==> config.mk <==
export PLATFORM = ihp-sg13g2
export DESIGN_NAME = wd_window_ctrl
export DESIGN_NICKNAME = d
export VERILOG_FILES = /design/src/rtl/wd_pkg.sv /design/src/rtl/wd_pulse_stretch.sv /design/src/rtl/wd_window_ctrl.sv
export SDC_FILE = /design/constraint.sdc
export NUM_CORES = 1
export LEC_CHECK = 0
export BUFFER_PORTS_ARGS = -buffer_cell sg13g2_buf_2
export CORE_MARGIN = 25
export CORE_UTILIZATION = 59
export CTS_CLUSTER_DIAMETER = 50
export DETAILED_ROUTE_END_ITERATION = 8
export PLACE_DENSITY = 0.82
export SLEW_MARGIN = 20
export SYNTH_ARGS = -nofsm -noshare
export SYNTH_HDL_FRONTEND = slang
export SYNTH_SLANG_ARGS = --single-unit
==> constraint.sdc <==
create_clock -name CLK -period 1.75 [get_ports CLK]
set_input_delay 0.175 -clock CLK [delete_from_list [all_inputs] [get_ports CLK]]
set_output_delay 0.175 -clock CLK [all_outputs]
set_load 0.02 [all_outputs]
==> src/rtl/wd_pkg.sv <==
// Shared definitions for the windowed-watchdog supervisor: FSM state
// encodings, default parameter values and the fault-counter width helper.
package wd_pkg;

    // Default parameter values for wd_window_ctrl
    localparam int CW_W_DEF        = 16;
    localparam int FAULT_LIMIT_DEF = 3;
    localparam int RSTOUT_LEN_DEF  = 8;

    // Supervisor FSM states; the encoding is visible on the STATE output
    typedef enum logic [1:0] {
        ST_IDLE   = 2'd0,
        ST_CLOSED = 2'd1,
        ST_OPEN   = 2'd2,
        ST_ESCAL  = 2'd3
    } wd_state_e;

    // Bits needed to hold a fault count from 0 up to and including limit
    function automatic int fcnt_width(input int limit);
        return (limit < 1) ? 1 : $clog2(limit + 1);
    endfunction

endpackage

==> src/rtl/wd_pulse_stretch.sv <==
// Loadable down-counter that turns a one-cycle start strobe into a
// registered pulse exactly LEN cycles long. done_o marks the final cycle.
module wd_pulse_stretch #(
    parameter int LEN = 8
) (
    input  logic clk_i,
    input  logic rst_i,
    input  logic start_i,
    output logic busy_o,
    output logic done_o
);

    localparam int CNT_W = (LEN > 1) ? $clog2(LEN) : 1;

    logic             active_q, active_d;
    logic [CNT_W-1:0] cnt_q, cnt_d;

    // Load LEN-1 on start, then count down while the pulse is active
    always_comb begin
        active_d = active_q;
        cnt_d    = cnt_q;
        if (start_i) begin
            active_d = 1'b1;
            cnt_d    = CNT_W'(LEN - 1);
        end else if (active_q) begin
            if (cnt_q == '0) begin
                active_d = 1'b0;
            end else begin
                cnt_d = cnt_q - CNT_W'(1);
            end
        end
    end

    // Pulse flag is reset; the count is only meaningful while active
    always_ff @(posedge clk_i) begin
        if (rst_i) begin
            active_q <= 1'b0;
        end else begin
            active_q <= active_d;
        end
        cnt_q <= cnt_d;
    end

    assign busy_o = active_q;
    assign done_o = active_q && (cnt_q == '0);

endmodule

==> src/rtl/wd_window_ctrl.sv <==
// Windowed-watchdog supervisor. Enforces a closed (too-early) window after
// each restart, classifies services as valid, early or late, keeps a fault
// count with one-step forgiveness per valid service, and escalates to a
// stretched system reset when the fault limit is reached.
module wd_window_ctrl
    import wd_pkg::*;
#(
    parameter int CW_W        = CW_W_DEF,
    parameter int FAULT_LIMIT = FAULT_LIMIT_DEF,
    parameter int RSTOUT_LEN  = RSTOUT_LEN_DEF
) (
    input  logic                               CLK,
    input  logic                               WDRST,
    input  logic                               EN,
    input  logic                               WDSRVC,
    input  logic                               FWOVR,
    input  logic [CW_W-1:0]                    CWLEN,
    output logic                               SRVC_ACK,
    output logic                               EARLY_ERR,
    output logic                               LATE_ERR,
    output logic                               FWRST,
    output logic [fcnt_width(FAULT_LIMIT)-1:0] FAULT_CNT,
    output logic                               SYSRST,
    output logic [1:0]                         STATE
);

    localparam int              FC_W   = fcnt_width(FAULT_LIMIT);
    localparam logic [FC_W-1:0] FC_MAX = FC_W'(FAULT_LIMIT);

    wd_state_e       state_q, state_d;
    logic [FC_W-1:0] fault_q, fault_d;
    logic [FC_W-1:0] fault_inc, fault_dec;
    logic            prev_q, prev_d;
    logic            ack_q, ack_d;
    logic            early_q, early_d;
    logic            late_q, late_d;
    logic            fwrst_q, fwrst_d;
    logic            start_q, start_d;
    logic [CW_W-1:0] win_cnt_q, win_cnt_d;
    logic [CW_W-1:0] cwlen_q, cwlen_d;
    logic            load_win;
    logic            win_done;
    logic            fwovr_rise;
    logic            stretch_done;
    wd_state_e       entry_st;

    // A zero-length closed window restarts straight into OPEN
    assign entry_st   = (CWLEN == '0) ? ST_OPEN : ST_CLOSED;
    assign fwovr_rise = FWOVR && !prev_q;
    assign win_done   = (win_cnt_q == cwlen_q - CW_W'(1));
    assign fault_inc  = (fault_q >= FC_MAX) ? FC_MAX : fault_q + FC_W'(1);
    assign fault_dec  = (fault_q == '0) ? '0 : fault_q - FC_W'(1);

    // Next-state, fault-count and pulse decisions; a late fault outranks a service
    always_comb begin
        state_d  = state_q;
        fault_d  = fault_q;
        prev_d   = 1'b0;
        ack_d    = 1'b0;
        early_d  = 1'b0;
        late_d   = 1'b0;
        fwrst_d  = 1'b0;
        load_win = 1'b0;
        case (state_q)
            ST_IDLE: begin
                if (EN) begin
                    fwrst_d  = 1'b1;
                    state_d  = entry_st;
                    load_win = 1'b1;
                end
            end
            ST_CLOSED, ST_OPEN: begin
                prev_d = FWOVR;
                if (!EN) begin
                    state_d = ST_IDLE;
                end else if (fwovr_rise || (WDSRVC && state_q == ST_CLOSED)) begin
                    late_d  = fwovr_rise;
                    early_d = !fwovr_rise;
                    fwrst_d = 1'b1;
                    fault_d = fault_inc;
                    if (fault_inc == FC_MAX) begin
                        state_d = ST_ESCAL;
                    end else begin
                        state_d  = entry_st;
                        load_win = 1'b1;
                    end
                end else if (WDSRVC) begin
                    ack_d    = 1'b1;
                    fwrst_d  = 1'b1;
                    fault_d  = fault_dec;
                    state_d  = entry_st;
                    load_win = 1'b1;
                end else if (state_q == ST_CLOSED && win_done) begin
                    state_d = ST_OPEN;
                end
            end
            ST_ESCAL: begin
                fault_d = '0;
                if (stretch_done) begin
                    state_d = ST_IDLE;
                end
            end
            default: state_d = ST_IDLE;
        endcase
    end

    assign start_d   = (state_d == ST_ESCAL) && (state_q != ST_ESCAL);
    assign win_cnt_d = load_win ? '0 :
                       (state_q == ST_CLOSED) ? win_cnt_q + CW_W'(1) : win_cnt_q;
    assign cwlen_d   = load_win ? CWLEN : cwlen_q;

    // Control state and registered output pulses
    always_ff @(posedge CLK) begin
        if (WDRST) begin
            state_q <= ST_IDLE;
            fault_q <= '0;
            prev_q  <= 1'b0;
            ack_q   <= 1'b0;
            early_q <= 1'b0;
            late_q  <= 1'b0;
            fwrst_q <= 1'b0;
            start_q <= 1'b0;
        end else begin
            state_q <= state_d;
            fault_q <= fault_d;
            prev_q  <= prev_d;
            ack_q   <= ack_d;
            early_q <= early_d;
            late_q  <= late_d;
            fwrst_q <= fwrst_d;
            start_q <= start_d;
        end
    end

    // Closed-window counter and the window length captured on entry
    always_ff @(posedge CLK) begin
        win_cnt_q <= win_cnt_d;
        cwlen_q   <= cwlen_d;
    end

    wd_pulse_stretch #(
        .LEN (RSTOUT_LEN)
    ) u_sysrst (
        .clk_i   (CLK),
        .rst_i   (WDRST),
        .start_i (start_q),
        .busy_o  (SYSRST),
        .done_o  (stretch_done)
    );

    assign SRVC_ACK  = ack_q;
    assign EARLY_ERR = early_q;
    assign LATE_ERR  = late_q;
    assign FWRST     = fwrst_q;
    assign FAULT_CNT = fault_q;
    assign STATE     = state_q;

endmodule

## Word-level counts from Yosys, hierarchy flattened

Cells that the tools add are included.
Widths: inputs -> output; s select.

- Bits in registers: 46
- Bits of input ports: 21

- $add $sub $neg: 5
- Order comparisons: 1
- Equal/unequal tests: 9
- Muxes and demuxes: 27
- Bitwise operators: 4
- Reductions and logical operators: 19

Operator list:

| operator | count |
|---|---|
| $mux 2 | 13 |
| $add 16x1->16 const B | 1 |
| $eq 16x16->1 | 1 |
| $logic_not 16->1 | 1 |
| $sub 16x1->16 const B | 1 |
| $mux 1 | 10 |
| $eq 2x2->1 const B | 4 |
| $reduce_or 4->1 | 2 |
| $pmux 2 s3 | 1 |
| $logic_and 1x1->1 | 5 |
| $logic_not 2->1 | 2 |
| $ne 2x2->1 const B | 2 |
| $not 1->1 | 4 |
| $pmux 1 s2 | 2 |
| $pmux 2 s2 | 1 |
| $reduce_or 2->1 | 2 |
| $logic_not 3->1 | 1 |
| $ne 3x3->1 const B | 1 |
| $reduce_and 3->1 | 1 |
| $sub 3x1->3 const B | 1 |
| $add 2x1->2 const B | 1 |
| $eq 2x1->1 const B | 1 |
| $ge 2x2->1 const B | 1 |
| $logic_not 1->1 | 2 |
| other kinds (4) | 4 |

## Logic depth before layout (Yosys ltp)

Gate-level depths: netlist of run 1.

- Depth in word-level cells: 10
- Depth in mapped cells: 8

## By module

Synthesis of run 1 repeated with hierarchy kept, for this count alone.

- Cell total of the unflattened synthesis: 300
- Area total of the unflattened synthesis: 4956.9 um2

By module, submodules not included:

| module | times used | cells an instance | area an instance (um2) | seq. area each (um2) |
|---|---|---|---|---|
| wd_window_ctrl | 1 | 281 | 4617.6 | 2057.5 |
| wd_pulse_stretch | 1 | 19 | 339.3 | 196.0 |

## Worst setup path before layout of run 1

No wires, ideal clock.

- Path type: reg-to-reg
- Start point: register state_q[0], in the netlist STATE[0]
- End point: register win_cnt_q[15]
- Arrival time: 1.291 ns
- Data required time: 1.628 ns
- Setup slack: 0.338 ns
- Stages on the path, launching flop included: 8
- Buffers on the path: 0
- Cells stage by stage: dfrbpq_1 nor2b_2 and4_1 and4_2 and2_2 nand4_1 xor2_1 nor2_1

- Longest elaborated chain between the ends: 6

Ends and longest elaborated chain:

| item | line | RTL |
|---|---|---|
| start: declaration | wd_window_ctrl.sv:30 | `wd_state_e state_q, state_d;` |
| start signal: assignment | wd_window_ctrl.sv:124 | `state_q <= state_d;` |
| $eq 2x1->1 | wd_window_ctrl.sv:64, wd_window_ctrl.sv:76, wd_window_ctrl.sv:109 |  |
| $logic_and 1x1->1 | wd_window_ctrl.sv:76 | `end else if (fwovr_rise \|\| (WDSRVC && state_q == ST_CLOSED)) begin` |
| $logic_or 1x1->1 | wd_window_ctrl.sv:76 |  |
| $mux 1 | wd_window_ctrl.sv:76 |  |
| $mux 1 | wd_window_ctrl.sv:74 | `if (!EN) begin` |
| $pmux 1 s2 | wd_window_ctrl.sv:64 | `case (state_q)` |
| end signal: assignment | wd_window_ctrl.sv:137 | `win_cnt_q <= win_cnt_d;` |
| end: declaration | wd_window_ctrl.sv:39 | `logic [CW_W-1:0] win_cnt_q, win_cnt_d;` |

Several ways; a longest one is shown, not always the timed one.
A chain may end at the register's enable or synchronous reset.

## Final worst setup path of run 1

- Start point: register cwlen_q[0]
- End point: register start_q

- Longest elaborated chain between the ends: 10

Ends and longest elaborated chain:

| item | line | RTL |
|---|---|---|
| start: declaration | wd_window_ctrl.sv:40 | `logic [CW_W-1:0] cwlen_q, cwlen_d;` |
| start signal: assignment | wd_window_ctrl.sv:138 | `cwlen_q <= cwlen_d;` |
| $sub 16x1->16 | wd_window_ctrl.sv:50 | `assign win_done = (win_cnt_q == cwlen_q - CW_W'(1));` |
| $eq 16x16->1 | wd_window_ctrl.sv:50 |  |
| $logic_and 1x1->1 | wd_window_ctrl.sv:93 | `end else if (state_q == ST_CLOSED && win_done) begin` |
| $mux 2 | wd_window_ctrl.sv:93 |  |
| $mux 2 | wd_window_ctrl.sv:87 | `end else if (WDSRVC) begin` |
| $mux 2 | wd_window_ctrl.sv:76 |  |
| $mux 2 | wd_window_ctrl.sv:74 |  |
| $pmux 2 s3 | wd_window_ctrl.sv:64 |  |
| $eq 2x2->1 | wd_window_ctrl.sv:107 | `assign start_d = (state_d == ST_ESCAL) && (state_q != ST_ESCAL);` |
| $logic_and 1x1->1 | wd_window_ctrl.sv:107 |  |
| end signal: assignment | wd_window_ctrl.sv:131 | `start_q <= start_d;` |
| end: declaration | wd_window_ctrl.sv:38 | `logic start_q, start_d;` |

No other way between the ends.

==> run_results.csv, run 1 <==
group,metric,value,unit
route,drt-vias-per-instance,5.71,
logic_synthesis,yosysWarnings,1,
final_layout,fin_util,71.2,%
timing,fin_crit,1.55,ns
placement,dp_hpwl,6230,µm
timing,setup_viol,0,
grt,grt_max_degree,9,
timing,drv_fanout,0,
final_layout,stdcell_area,0.00552,mm²
critical_path,required,1.86,ns
logic_synthesis,synth_top_area_share,47.3,%
clock_tree,cts_root_buf,"buf_4",
timing,final_hold_viol_count,0,
power_and_ir_drop,ir_drop,13700,µV
logic_synthesis,synth_cell_types,35,
die,die-area,0.0196,mm²
die,initial_core_util,61.4,%
critical_path,critPathKind,"reg2reg",
final_layout,syn2layout_area_growth,16.0,%
worst_hold_path,hp-class,"in2reg",
logic_synthesis,synth_xor_area_share,8.84,%
route,postRouteAntennaNets,0,
placement,placed_area,0.00538,mm²
logic_synthesis,syn_area_per_cell,16.8,µm²
die,die-width,140,µm
clock_tree,postCtsSetupRepairBufs,0,
final_layout,final_cell_mix,"dfrbpq_1, tiehi, nor2_1, buf_2, nand2_1",
clock_tree,cts_resized,0,
placement,dp.cells,360,
timing,fmax,643,MHz
clock_tree,cts.sinks,46,
final_layout,drive_gt1_share,13.2,%
placement,pre_cts_ws,0.228,ns
logic_synthesis,synthCells,283,
logic_synthesis,synth_comb_area_leader,"simple AND/OR/NAND/NOR gates",
clock_tree,cts_buffer_depth,2,
route,routed_wl,7770,µm
route,drt_iter0_drc,152,
placement,port_buffers,29,
timing,fin_setup_tns,0,ns
final_layout,stdcell_count,371,
logic_synthesis,seq_area_frac_synth,47.3,%
timing,hold_ws,0.0776,ns
power_and_ir_drop,leakagePower,164,nW
clock_tree,cts_inserted_buffers,9,
route,wl_per_cell,20.9,µm
clock_tree,clkTransAtPathRegs,0.05,ns
timing,finalWorstSetupSlack,0.195,ns
logic_synthesis,muxShareOfSynthArea,6.93,%
timing,worstMarginPinSlew,0.362,ns
placement,place_congestion,0.512,
timing,worst_slew_margin_rel,85.6,%
timing,maxSlewViolCount,0,
run,maxCapViolCount,0,
grt,grt_pass1_vias,2094,
critical_path,arrival,1.66,ns
logic_synthesis,synth_compound_area_share,8.11,%
timing,fin_crit_sh,88.8,%
route,vias,2117,
die,fp-row-count,23,
timing,clock_skew,0.00582,ns
clock_tree,clock_latency,0.23,ns
logic_synthesis,ys_ff_latch,46,
final_layout,nets,392,
grt,grt_pass1_wl,12500,µm
clock_tree,cts-htree-levels,3,
logic_synthesis,syn_area,0.00476,mm²
grt,gr-total-overflow,0,
timing,rsz0062_at_grt,"no",
critical_path,cp_max_fo,7,
final_layout,antenna_cells,0,
critical_path,cp-end-kind,"register",
logic_synthesis,synth_area_leaders,"dfrbpq_1, mux2_1, xor2_1",
critical_path,cp-start-kind,"register",
die,taps,0,
power_and_ir_drop,power.density,396,mW/mm²
clock_tree,cts_tree,"done",
status,outcome,"complete, no violations",
die,fp.dieH,140,µm
logic_synthesis,synth-simple-area-share,26.4,%
logic_synthesis,synth_top_cell_by_area,"dfrbpq_1",
clock_tree,cts_hold_buf,0,
final_layout,fillers,378,
route,first_pass_iters,4,
grt,grt_use_total,5.77,%
die,coreArea,0.00776,mm²
grt,grt_antenna_before_repair,0,
route,drcViolationCount,0,
die,io_pins,30,
power_and_ir_drop,power,2.19,mW
synth_stat cells:
cell,instances
and2_1,3
buf_1,6
nand2b_1,11
o21ai_1,13
nand3b_1,4
a21oi_1,13
nor3_1,9
nor2b_2,1
and2_2,1
or2_1,2
nor2_1,35
dfrbpq_1,46
nor2b_1,10
buf_2,1
or4_2,1
or3_2,1
a22oi_1,5
inv_1,10
and3_1,2
a221oi_1,4
nand4_1,8
and4_2,1
and4_1,4
nand2_1,19
nand3_1,8
or3_1,2
nor4_1,8
a21o_1,3
mux2_1,16
mux2_2,2
xor2_1,18
tiehi,1
or4_1,2
xnor2_1,11
nor4_2,2
power by group:
group / internal, mW / switching [mW]
Clock: 0.192 / 0.219
Sequential: 1.49 / 0.0516
Combinational: 0.117 / 0.112
worst paths after layout:
| kind | from | end | slack, ns | cells past startpoint |
|---|---|---|---|---|
| max reg2reg | cwlen_q[0] | start_q | 0.20 | 7 |
| min | WDRST | FAULT_CNT[0] | 0.08 | 2 |
| min reg2reg | start_q | u_sysrst.busy_o | 0.32 | 2 |
| max | cwlen_q[0] | start_q | 0.20 | 7 |
cell type report:
class	instances	area (µm²)	area share, %
inverter	10	54.4	0.985
sequential	46	2250	40.8
clock inverter	2	10.9	0.197
clock buffer	9	131	2.36
timing repair buffer	39	345	6.24
tie	46	334	6.04
multi-input combinational	219	2400	43.4
cell families after synthesis:
kind of cell | Yosys count
other cells | 1
compound gates | 38
mux | 18
buf+inv | 17
flops | 46
xor+xnor | 29
simple gates | 134
flip-flops by register name, summed over array words and instances (netlist names):
| signal | cells |
|---|---|
| cwlen_q | 16 |
| u_sysrst.busy_o | 1 |
| EARLY_ERR | 1 |
| SRVC_ACK | 1 |
| LATE_ERR | 1 |
| u_sysrst.cnt_q | 3 |
| FAULT_CNT | 2 |
| prev_q | 1 |
| start_q | 1 |
| win_cnt_q | 16 |
| STATE | 2 |
| FWRST | 1 |
worst max-delay path, stage by stage, from the launching register on:
cell	delay (ns)
dfrbpq_1	0.23
or4_1	0.30
nor4_2	0.19
nand3b_1	0.13
a221oi_1	0.20
nand4_1	0.15
o21ai_1	0.14
a21oi_1	0.08
layer usage:
layer	GRT usage, %	wire (µm)	vias to the layer above	part of all wire (%)
Metal5	0	0	-	0
Metal4	0	183	0	2.4
Metal3	9.26	3650	37	47
Metal2	14.4	3930	922	51
Metal1	-	-	1158	-
(Power assumes the default switching activity.)
==> run 2, diff against run 1 <==
--- a/config.mk
+++ b/config.mk
@@ -6,11 +6,13 @@
 export NUM_CORES = 1
 export LEC_CHECK = 0
 export BUFFER_PORTS_ARGS = -buffer_cell sg13g2_buf_2
+export CAP_MARGIN = 20
 export CORE_MARGIN = 25
 export CORE_UTILIZATION = 59
 export CTS_CLUSTER_DIAMETER = 50
 export DETAILED_ROUTE_END_ITERATION = 8
 export PLACE_DENSITY = 0.82
+export REMOVE_ABC_BUFFERS = 1
 export SLEW_MARGIN = 20
 export SYNTH_ARGS = -nofsm -noshare
 export SYNTH_HDL_FRONTEND = slang
==> run 2 against run 1 <==
Effect of this change:
- critical endpoint is now STATE[0]
- power is 0.53% higher
- non-clock buffer count is 3 lower
- critical path type unchanged
- worst setup slack worse by 0.027 ns
- sequential power hardly changed
- flip-flop and latch count stayed put
- count of clock-buffer cells in the layout stayed put
- global-route usage hardly changed
==> run_results.csv, run 2 (same netlist as run 1, synthesis figures left out) <==
group,metric,value,unit
placement,placed_area,0.00535,mm²
critical_path,critPathKind,"reg2reg",
critical_path,cp_max_fo,6,
critical_path,crit_start,"cwlen_q[1]",
clock_tree,cts_root_buf,"buf_4",
status,outcome,"complete, no violations",
power_and_ir_drop,combPwrFrac,10.4,%
route,wl_metal4,181,µm
power_and_ir_drop,switching_share,18.1,%
route,postRouteAntennaNets,0,
critical_path,rrSetupSlack,0.17,ns
power_and_ir_drop,power.density,400,mW/mm²
clock_tree,cts.sinks,46,
grt,grt_antenna_before_repair,0,
timing,setup_viol,0,
clock_tree,postCtsSetupRepairBufs,0,
route,wl_per_cell,21.8,µm
run,maxCapViolCount,0,
final_layout,fillers,390,
timing,worst_slew_margin_rel,88.8,%
final_layout,final_cell_mix,"dfrbpq_1, tiehi, nor2_1, buf_2, nand2_1",
power_and_ir_drop,ir_drop,4920,µV
timing,clock_skew,0.00592,ns
power_and_ir_drop,p_switching,0.397,mW
grt,gr-total-overflow,0,
route,first_pass_iters,4,
grt,grt_pass1_wl,12900,µm
route,wl_metal2,4820,µm
worst_hold_path,hold_start,"WDRST",
placement,dp.cells,357,
timing,fin_crit_sh,90.4,%
die,io_pins,30,
timing,drv_fanout,0,
power_and_ir_drop,pwr-share-seq,70.4,%
critical_path,arrival,1.68,ns
die,taps,0,
power_and_ir_drop,leakagePower,162,nW
clock_tree,cts_resized,0,
final_layout,stdcell_area,0.00549,mm²
power_and_ir_drop,p_int,1.80,mW
grt,grt_use_total,5.79,%
final_layout,drive_gt1_share,12.8,%
critical_path,required,1.85,ns
route,drt_iter0_drc,153,
power_and_ir_drop,clock_power_share,19.2,%
worst_hold_path,hp-class,"in2reg",
route,vias,2088,
critical_path,regToRegStartpoint,"cwlen_q[1]",
final_layout,nets,389,
timing,final_hold_viol_count,0,
timing,fin_crit,1.58,ns
final_layout,syn2layout_area_growth,15.3,%
clock_tree,cts_tree,"done",
critical_path,cp-end-kind,"register",
clock_tree,cts-htree-levels,3,
timing,fin_setup_tns,0,ns
final_layout,largestRegisters,"cwlen_q x16, win_cnt_q x16, u_sysrst.cnt_q x3",
placement,dp_hpwl,6300,µm
die,initial_core_util,61.4,%
critical_path,r2r-end,"STATE[0]",
grt,grt_pass1_vias,2124,
die,fp-row-count,23,
route,drcViolationCount,0,
critical_path,cp-start-kind,"register",
clock_tree,cts_inserted_buffers,9,
critical_path,ff2ff_path_depth,7,
placement,place_congestion,0.463,
timing,worstMarginPinSlew,0.280,ns
timing,rsz0062_at_grt,"no",
clock_tree,cts_buffer_depth,2,
clock_tree,clkTransAtPathRegs,0.05,ns
grt,grt_max_degree,9,
clock_tree,cts_hold_buf,0,
route,routed_wl,8030,µm
placement,port_buffers,29,
final_layout,antenna_cells,0,
timing,maxSlewViolCount,0,
timing,fmax,632,MHz
route,wl_metal3,3030,µm
die,die-width,140,µm
die,fp.dieH,140,µm
route,drt-vias-per-instance,5.67,
die,die-area,0.0196,mm²
critical_path,critical_path.endpoint,"STATE[0]",
die,coreArea,0.00776,mm²
final_layout,stdcell_count,368,
clock_tree,clock_latency,0.22,ns
-- run 2: per-layer routing --
metal,global-route usage [%],up-vias,part of all wire (%)
Metal5,0,-,0
Metal4,0.118,0,2.3
Metal3,8.01,39,38
Metal2,16.0,898,60
Metal1,-,1151,-
-- run 2: worst min-delay path by stage --
stage	slack [ns]	cells after the start	endpoint
after CTS	0.06	2	u_sysrst.busy_o
after floorplan	0.23	1	FAULT_CNT[0]
after global routing	0.06	2	u_sysrst.busy_o
final	0.07	2	u_sysrst.busy_o
after detailed placement	0.30	2	u_sysrst.busy_o
after global placement	0.30	2	u_sysrst.busy_o
-- run 2: metrics by stage --
step / hold WS (ns) / setup WS (ns) / power (mW) / util [%]
6_report: 0.0668 / 0.168 / 2.20 / 70.8
5_1_grt: 0.0573 / 0.0290 / 2.29 / 70.8
4_1_cts: 0.0583 / 0.176 / 2.21 / 70.8
3_5_place_dp: 0.299 / 0.199 / 1.79 / 69.0
3_3_place_gp: 0.299 / 0.224 / 1.78 / 69.0
2_1_floorplan: 0.228 / 0.153 / 1.72 / -
-- run 2: worst max-delay path: stages, from the launching register on --
cell      delay (ns)
dfrbpq_1        0.24
or4_1           0.31
nor4_2          0.20
nand3b_1        0.14
a221oi_1        0.20
nand4_1         0.15
o21ai_1         0.14
a21oi_1         0.09
-- run 2: final cells by class --
type,instances,area (µm²),share of cell area (%)
Multi-Input combinational cell,219,2400,43.6
Sequential cell,46,2250,41.0
Inverter,10,54.4,0.991
Timing Repair Buffer,36,314,5.71
Clock inverter,2,10.9,0.198
Tie cell,46,334,6.08
Clock buffer,9,131,2.38
-- run 2: power by group through the flow --
stage | Clock [mW] | Sequential, mW | Combinational (mW)
finish | 0.423 | 1.55 | 0.228
global placement | 0 | 1.56 | 0.217
detailed placement | 0 | 1.57 | 0.223
floorplan | 0 | 1.55 | 0.166
CTS | 0.437 | 1.55 | 0.226
global route | 0.482 | 1.55 | 0.254
==> run 3, diff against run 2 <==
--- a/config.mk
+++ b/config.mk
@@ -8,10 +8,11 @@
 export BUFFER_PORTS_ARGS = -buffer_cell sg13g2_buf_2
 export CAP_MARGIN = 20
 export CORE_MARGIN = 25
-export CORE_UTILIZATION = 59
+export CORE_UTILIZATION = 60
+export CTS_BUF_LIST = sg13g2_buf_4 sg13g2_buf_8
 export CTS_CLUSTER_DIAMETER = 50
 export DETAILED_ROUTE_END_ITERATION = 8
-export PLACE_DENSITY = 0.82
+export PLACE_DENSITY = 0.83
 export REMOVE_ABC_BUFFERS = 1
 export SLEW_MARGIN = 20
 export SYNTH_ARGS = -nofsm -noshare
==> run 3 against run 2 <==
Effect of this change:
- power down 0.18%
- fmax rose by 0.82%
- combinational power hardly changed
- non-clock buffer count grew 1
- first-iteration DRC count decreased by 23%
- flip-flop and latch count stayed put
- sequential share of layout area shrank 0.068 points
- via count grew 1.1%
- core utilization is 0.89 points higher
- worst setup slack improved by 0.013 ns
==> run_results.csv, run 3 (same netlist as run 1, synthesis figures left out) <==
group,metric,value,unit
power_and_ir_drop,power.density,399,mW/mm²
clock_tree,cts_resized,0,
timing,final_hold_viol_count,0,
final_layout,nets,390,
clock_tree,cts_root_buf,"buf_4",
clock_tree,cts.sinks,46,
timing,drv_fanout,0,
run,maxCapViolCount,0,
final_layout,syn2layout_area_growth,15.5,%
critical_path,required,1.86,ns
critical_path,critPathKind,"reg2reg",
route,vias,2110,
power_and_ir_drop,power,2.20,mW
critical_path,cp-start-kind,"register",
timing,maxSlewViolCount,0,
die,die-area,0.0194,mm²
timing,clock_skew,0.00356,ns
die,io_pins,30,
clock_tree,cts-htree-levels,3,
route,drt-vias-per-instance,5.72,
grt,grt_pass1_vias,2063,
timing,rsz0062_at_grt,"no",
grt,grt_antenna_before_repair,0,
critical_path,arrival,1.67,ns
status,outcome,"complete, no violations",
grt,metal3_usage,8.93,%
timing,worstMarginPinSlew,0.280,ns
route,drcViolationCount,0,
timing,worst_slew_margin_rel,88.8,%
clock_tree,postCtsSetupRepairBufs,0,
final_layout,fillers,363,
final_layout,antenna_cells,0,
critical_path,rrSetupSlack,0.18,ns
final_layout,final_cell_mix,"dfrbpq_1, tiehi, nor2_1, buf_2, nand2_1",
grt,grt_pass1_wl,12500,µm
timing,fin_crit,1.57,ns
grt,metal4_usage,0,%
critical_path,path_common_cell,"a21oi_1",
placement,port_buffers,29,
timing,fin_setup_tns,0,ns
grt,grt_busiest_layer,"Metal2",
route,drt_iter0_drc,118,
die,coreArea,0.00768,mm²
worst_hold_path,hold_start,"WDRST",
critical_path,r2r-end,"STATE[0]",
route,postRouteAntennaNets,0,
route,first_pass_iters,4,
critical_path,cp_slowest_stage_delay,0.25,ns
clock_tree,cts_buffer_depth,2,
clock_tree,clock_latency,0.23,ns
grt,grt_use_total,5.63,%
power_and_ir_drop,leakagePower,160,nW
grt,grt_max_degree,9,
clock_tree,cts_inserted_buffers,9,
timing,fin_crit_sh,89.7,%
worst_hold_path,hold_end,"STATE[0]",
power_and_ir_drop,ir_drop,4770,µV
timing,setup_viol,0,
worst_hold_path,min_path_cells,2,
die,initial_core_util,62.1,%
die,fp.dieH,139,µm
final_layout,drive_gt1_share,13.0,%
clock_tree,clkTransAtPathRegs,0.04,ns
grt,use_metal2,14.2,%
final_layout,largestRegisters,"cwlen_q x16, win_cnt_q x16, u_sysrst.cnt_q x3",
critical_path,crit_path_cell_trace,"nor4_2 -> a21oi_1 -> or4_1 -> a221oi_1 -> nand4_1 -> o21ai_1 -> a21oi_1",
critical_path,cp-end-kind,"register",
critical_path,cp_max_fo,7,
placement,place_congestion,0.503,
worst_hold_path,hp-class,"in2reg",
critical_path,regToRegStartpoint,"cwlen_q[0]",
clock_tree,cts_hold_buf,0,
timing,fmax,637,MHz
placement,dp_hpwl,6170,µm
grt,gr-total-overflow,0,
clock_tree,cts_tree,"done",
die,fp-row-count,23,
timing,hold_ws,0.0787,ns
die,taps,0,
route,routed_wl,7840,µm
critical_path,ff2ff_path_depth,7,
critical_path,slowest_stage,"nor4_2",
die,die-width,139,µm
route,wl_per_cell,21.2,µm
## run 3: cell count changes in the layout (fill, tap and decap cells not counted), sizes merged
cell,previous run,this run
buf,45,46
## run 3: worst max-delay path, delay by kind of cell (launching register included)
family	cells	cell delay (ns)
AO/OA/AOI/OAI	4	0.59
flip-flops	1	0.23
AND/OR/NAND/NOR	3	0.63
## run 3: area by class of cell
type	instances	area, µm²	share of cell area [%]
inverters	10	54.4	0.989
repair buffers	37	323	5.87
multi-input cells	219	2400	43.6
flip-flops and latches	46	2250	40.9
tie cells	46	334	6.07
clock buffers	9	131	2.37
clock inverters	2	10.9	0.198
## run 3: how the worst max path moves through the flow
| stage | start | end | slack (ns) | cells past startpoint |
|---|---|---|---|---|
| 3_3_place_gp | cwlen_q[1] | start_q | 0.29 | 7 |
| 5_1_grt | cwlen_q[0] | STATE[0] | 0.005 | 7 |
| 2_1_floorplan | FWOVR | cwlen_q[1] | 0.15 | 5 |
| 4_1_cts | cwlen_q[1] | STATE[0] | 0.17 | 7 |
| 3_5_place_dp | cwlen_q[1] | STATE[0] | 0.19 | 7 |
| 6_report | cwlen_q[0] | STATE[0] | 0.18 | 7 |
## run 3: per-stage QoR
stage	instance area, µm²	util, %	setup slack (ns)	cells
4_1_cts	5500	71.7	0.165	369
6_report	5500	71.7	0.181	369
3_3_place_gp	5360	69.8	0.288	358
2_1_floorplan	5040	-	0.153	321
3_5_place_dp	5360	69.8	0.194	358
5_1_grt	5500	71.7	0.00466	369
## run 3: routing by layer
metal	wire length (µm)	share of wire [%]
Metal2	4110	52
Metal3	3580	46
Metal4	147	1.9
Metal5	0	0
## run 3: power by group
| group | total, mW | switching (mW) | internal [mW] |
|---|---|---|---|
| clock network | 0.419 | 0.226 | 0.193 |
| registers | 1.55 | 0.0516 | 1.49 |
| logic | 0.230 | 0.114 | 0.115 |
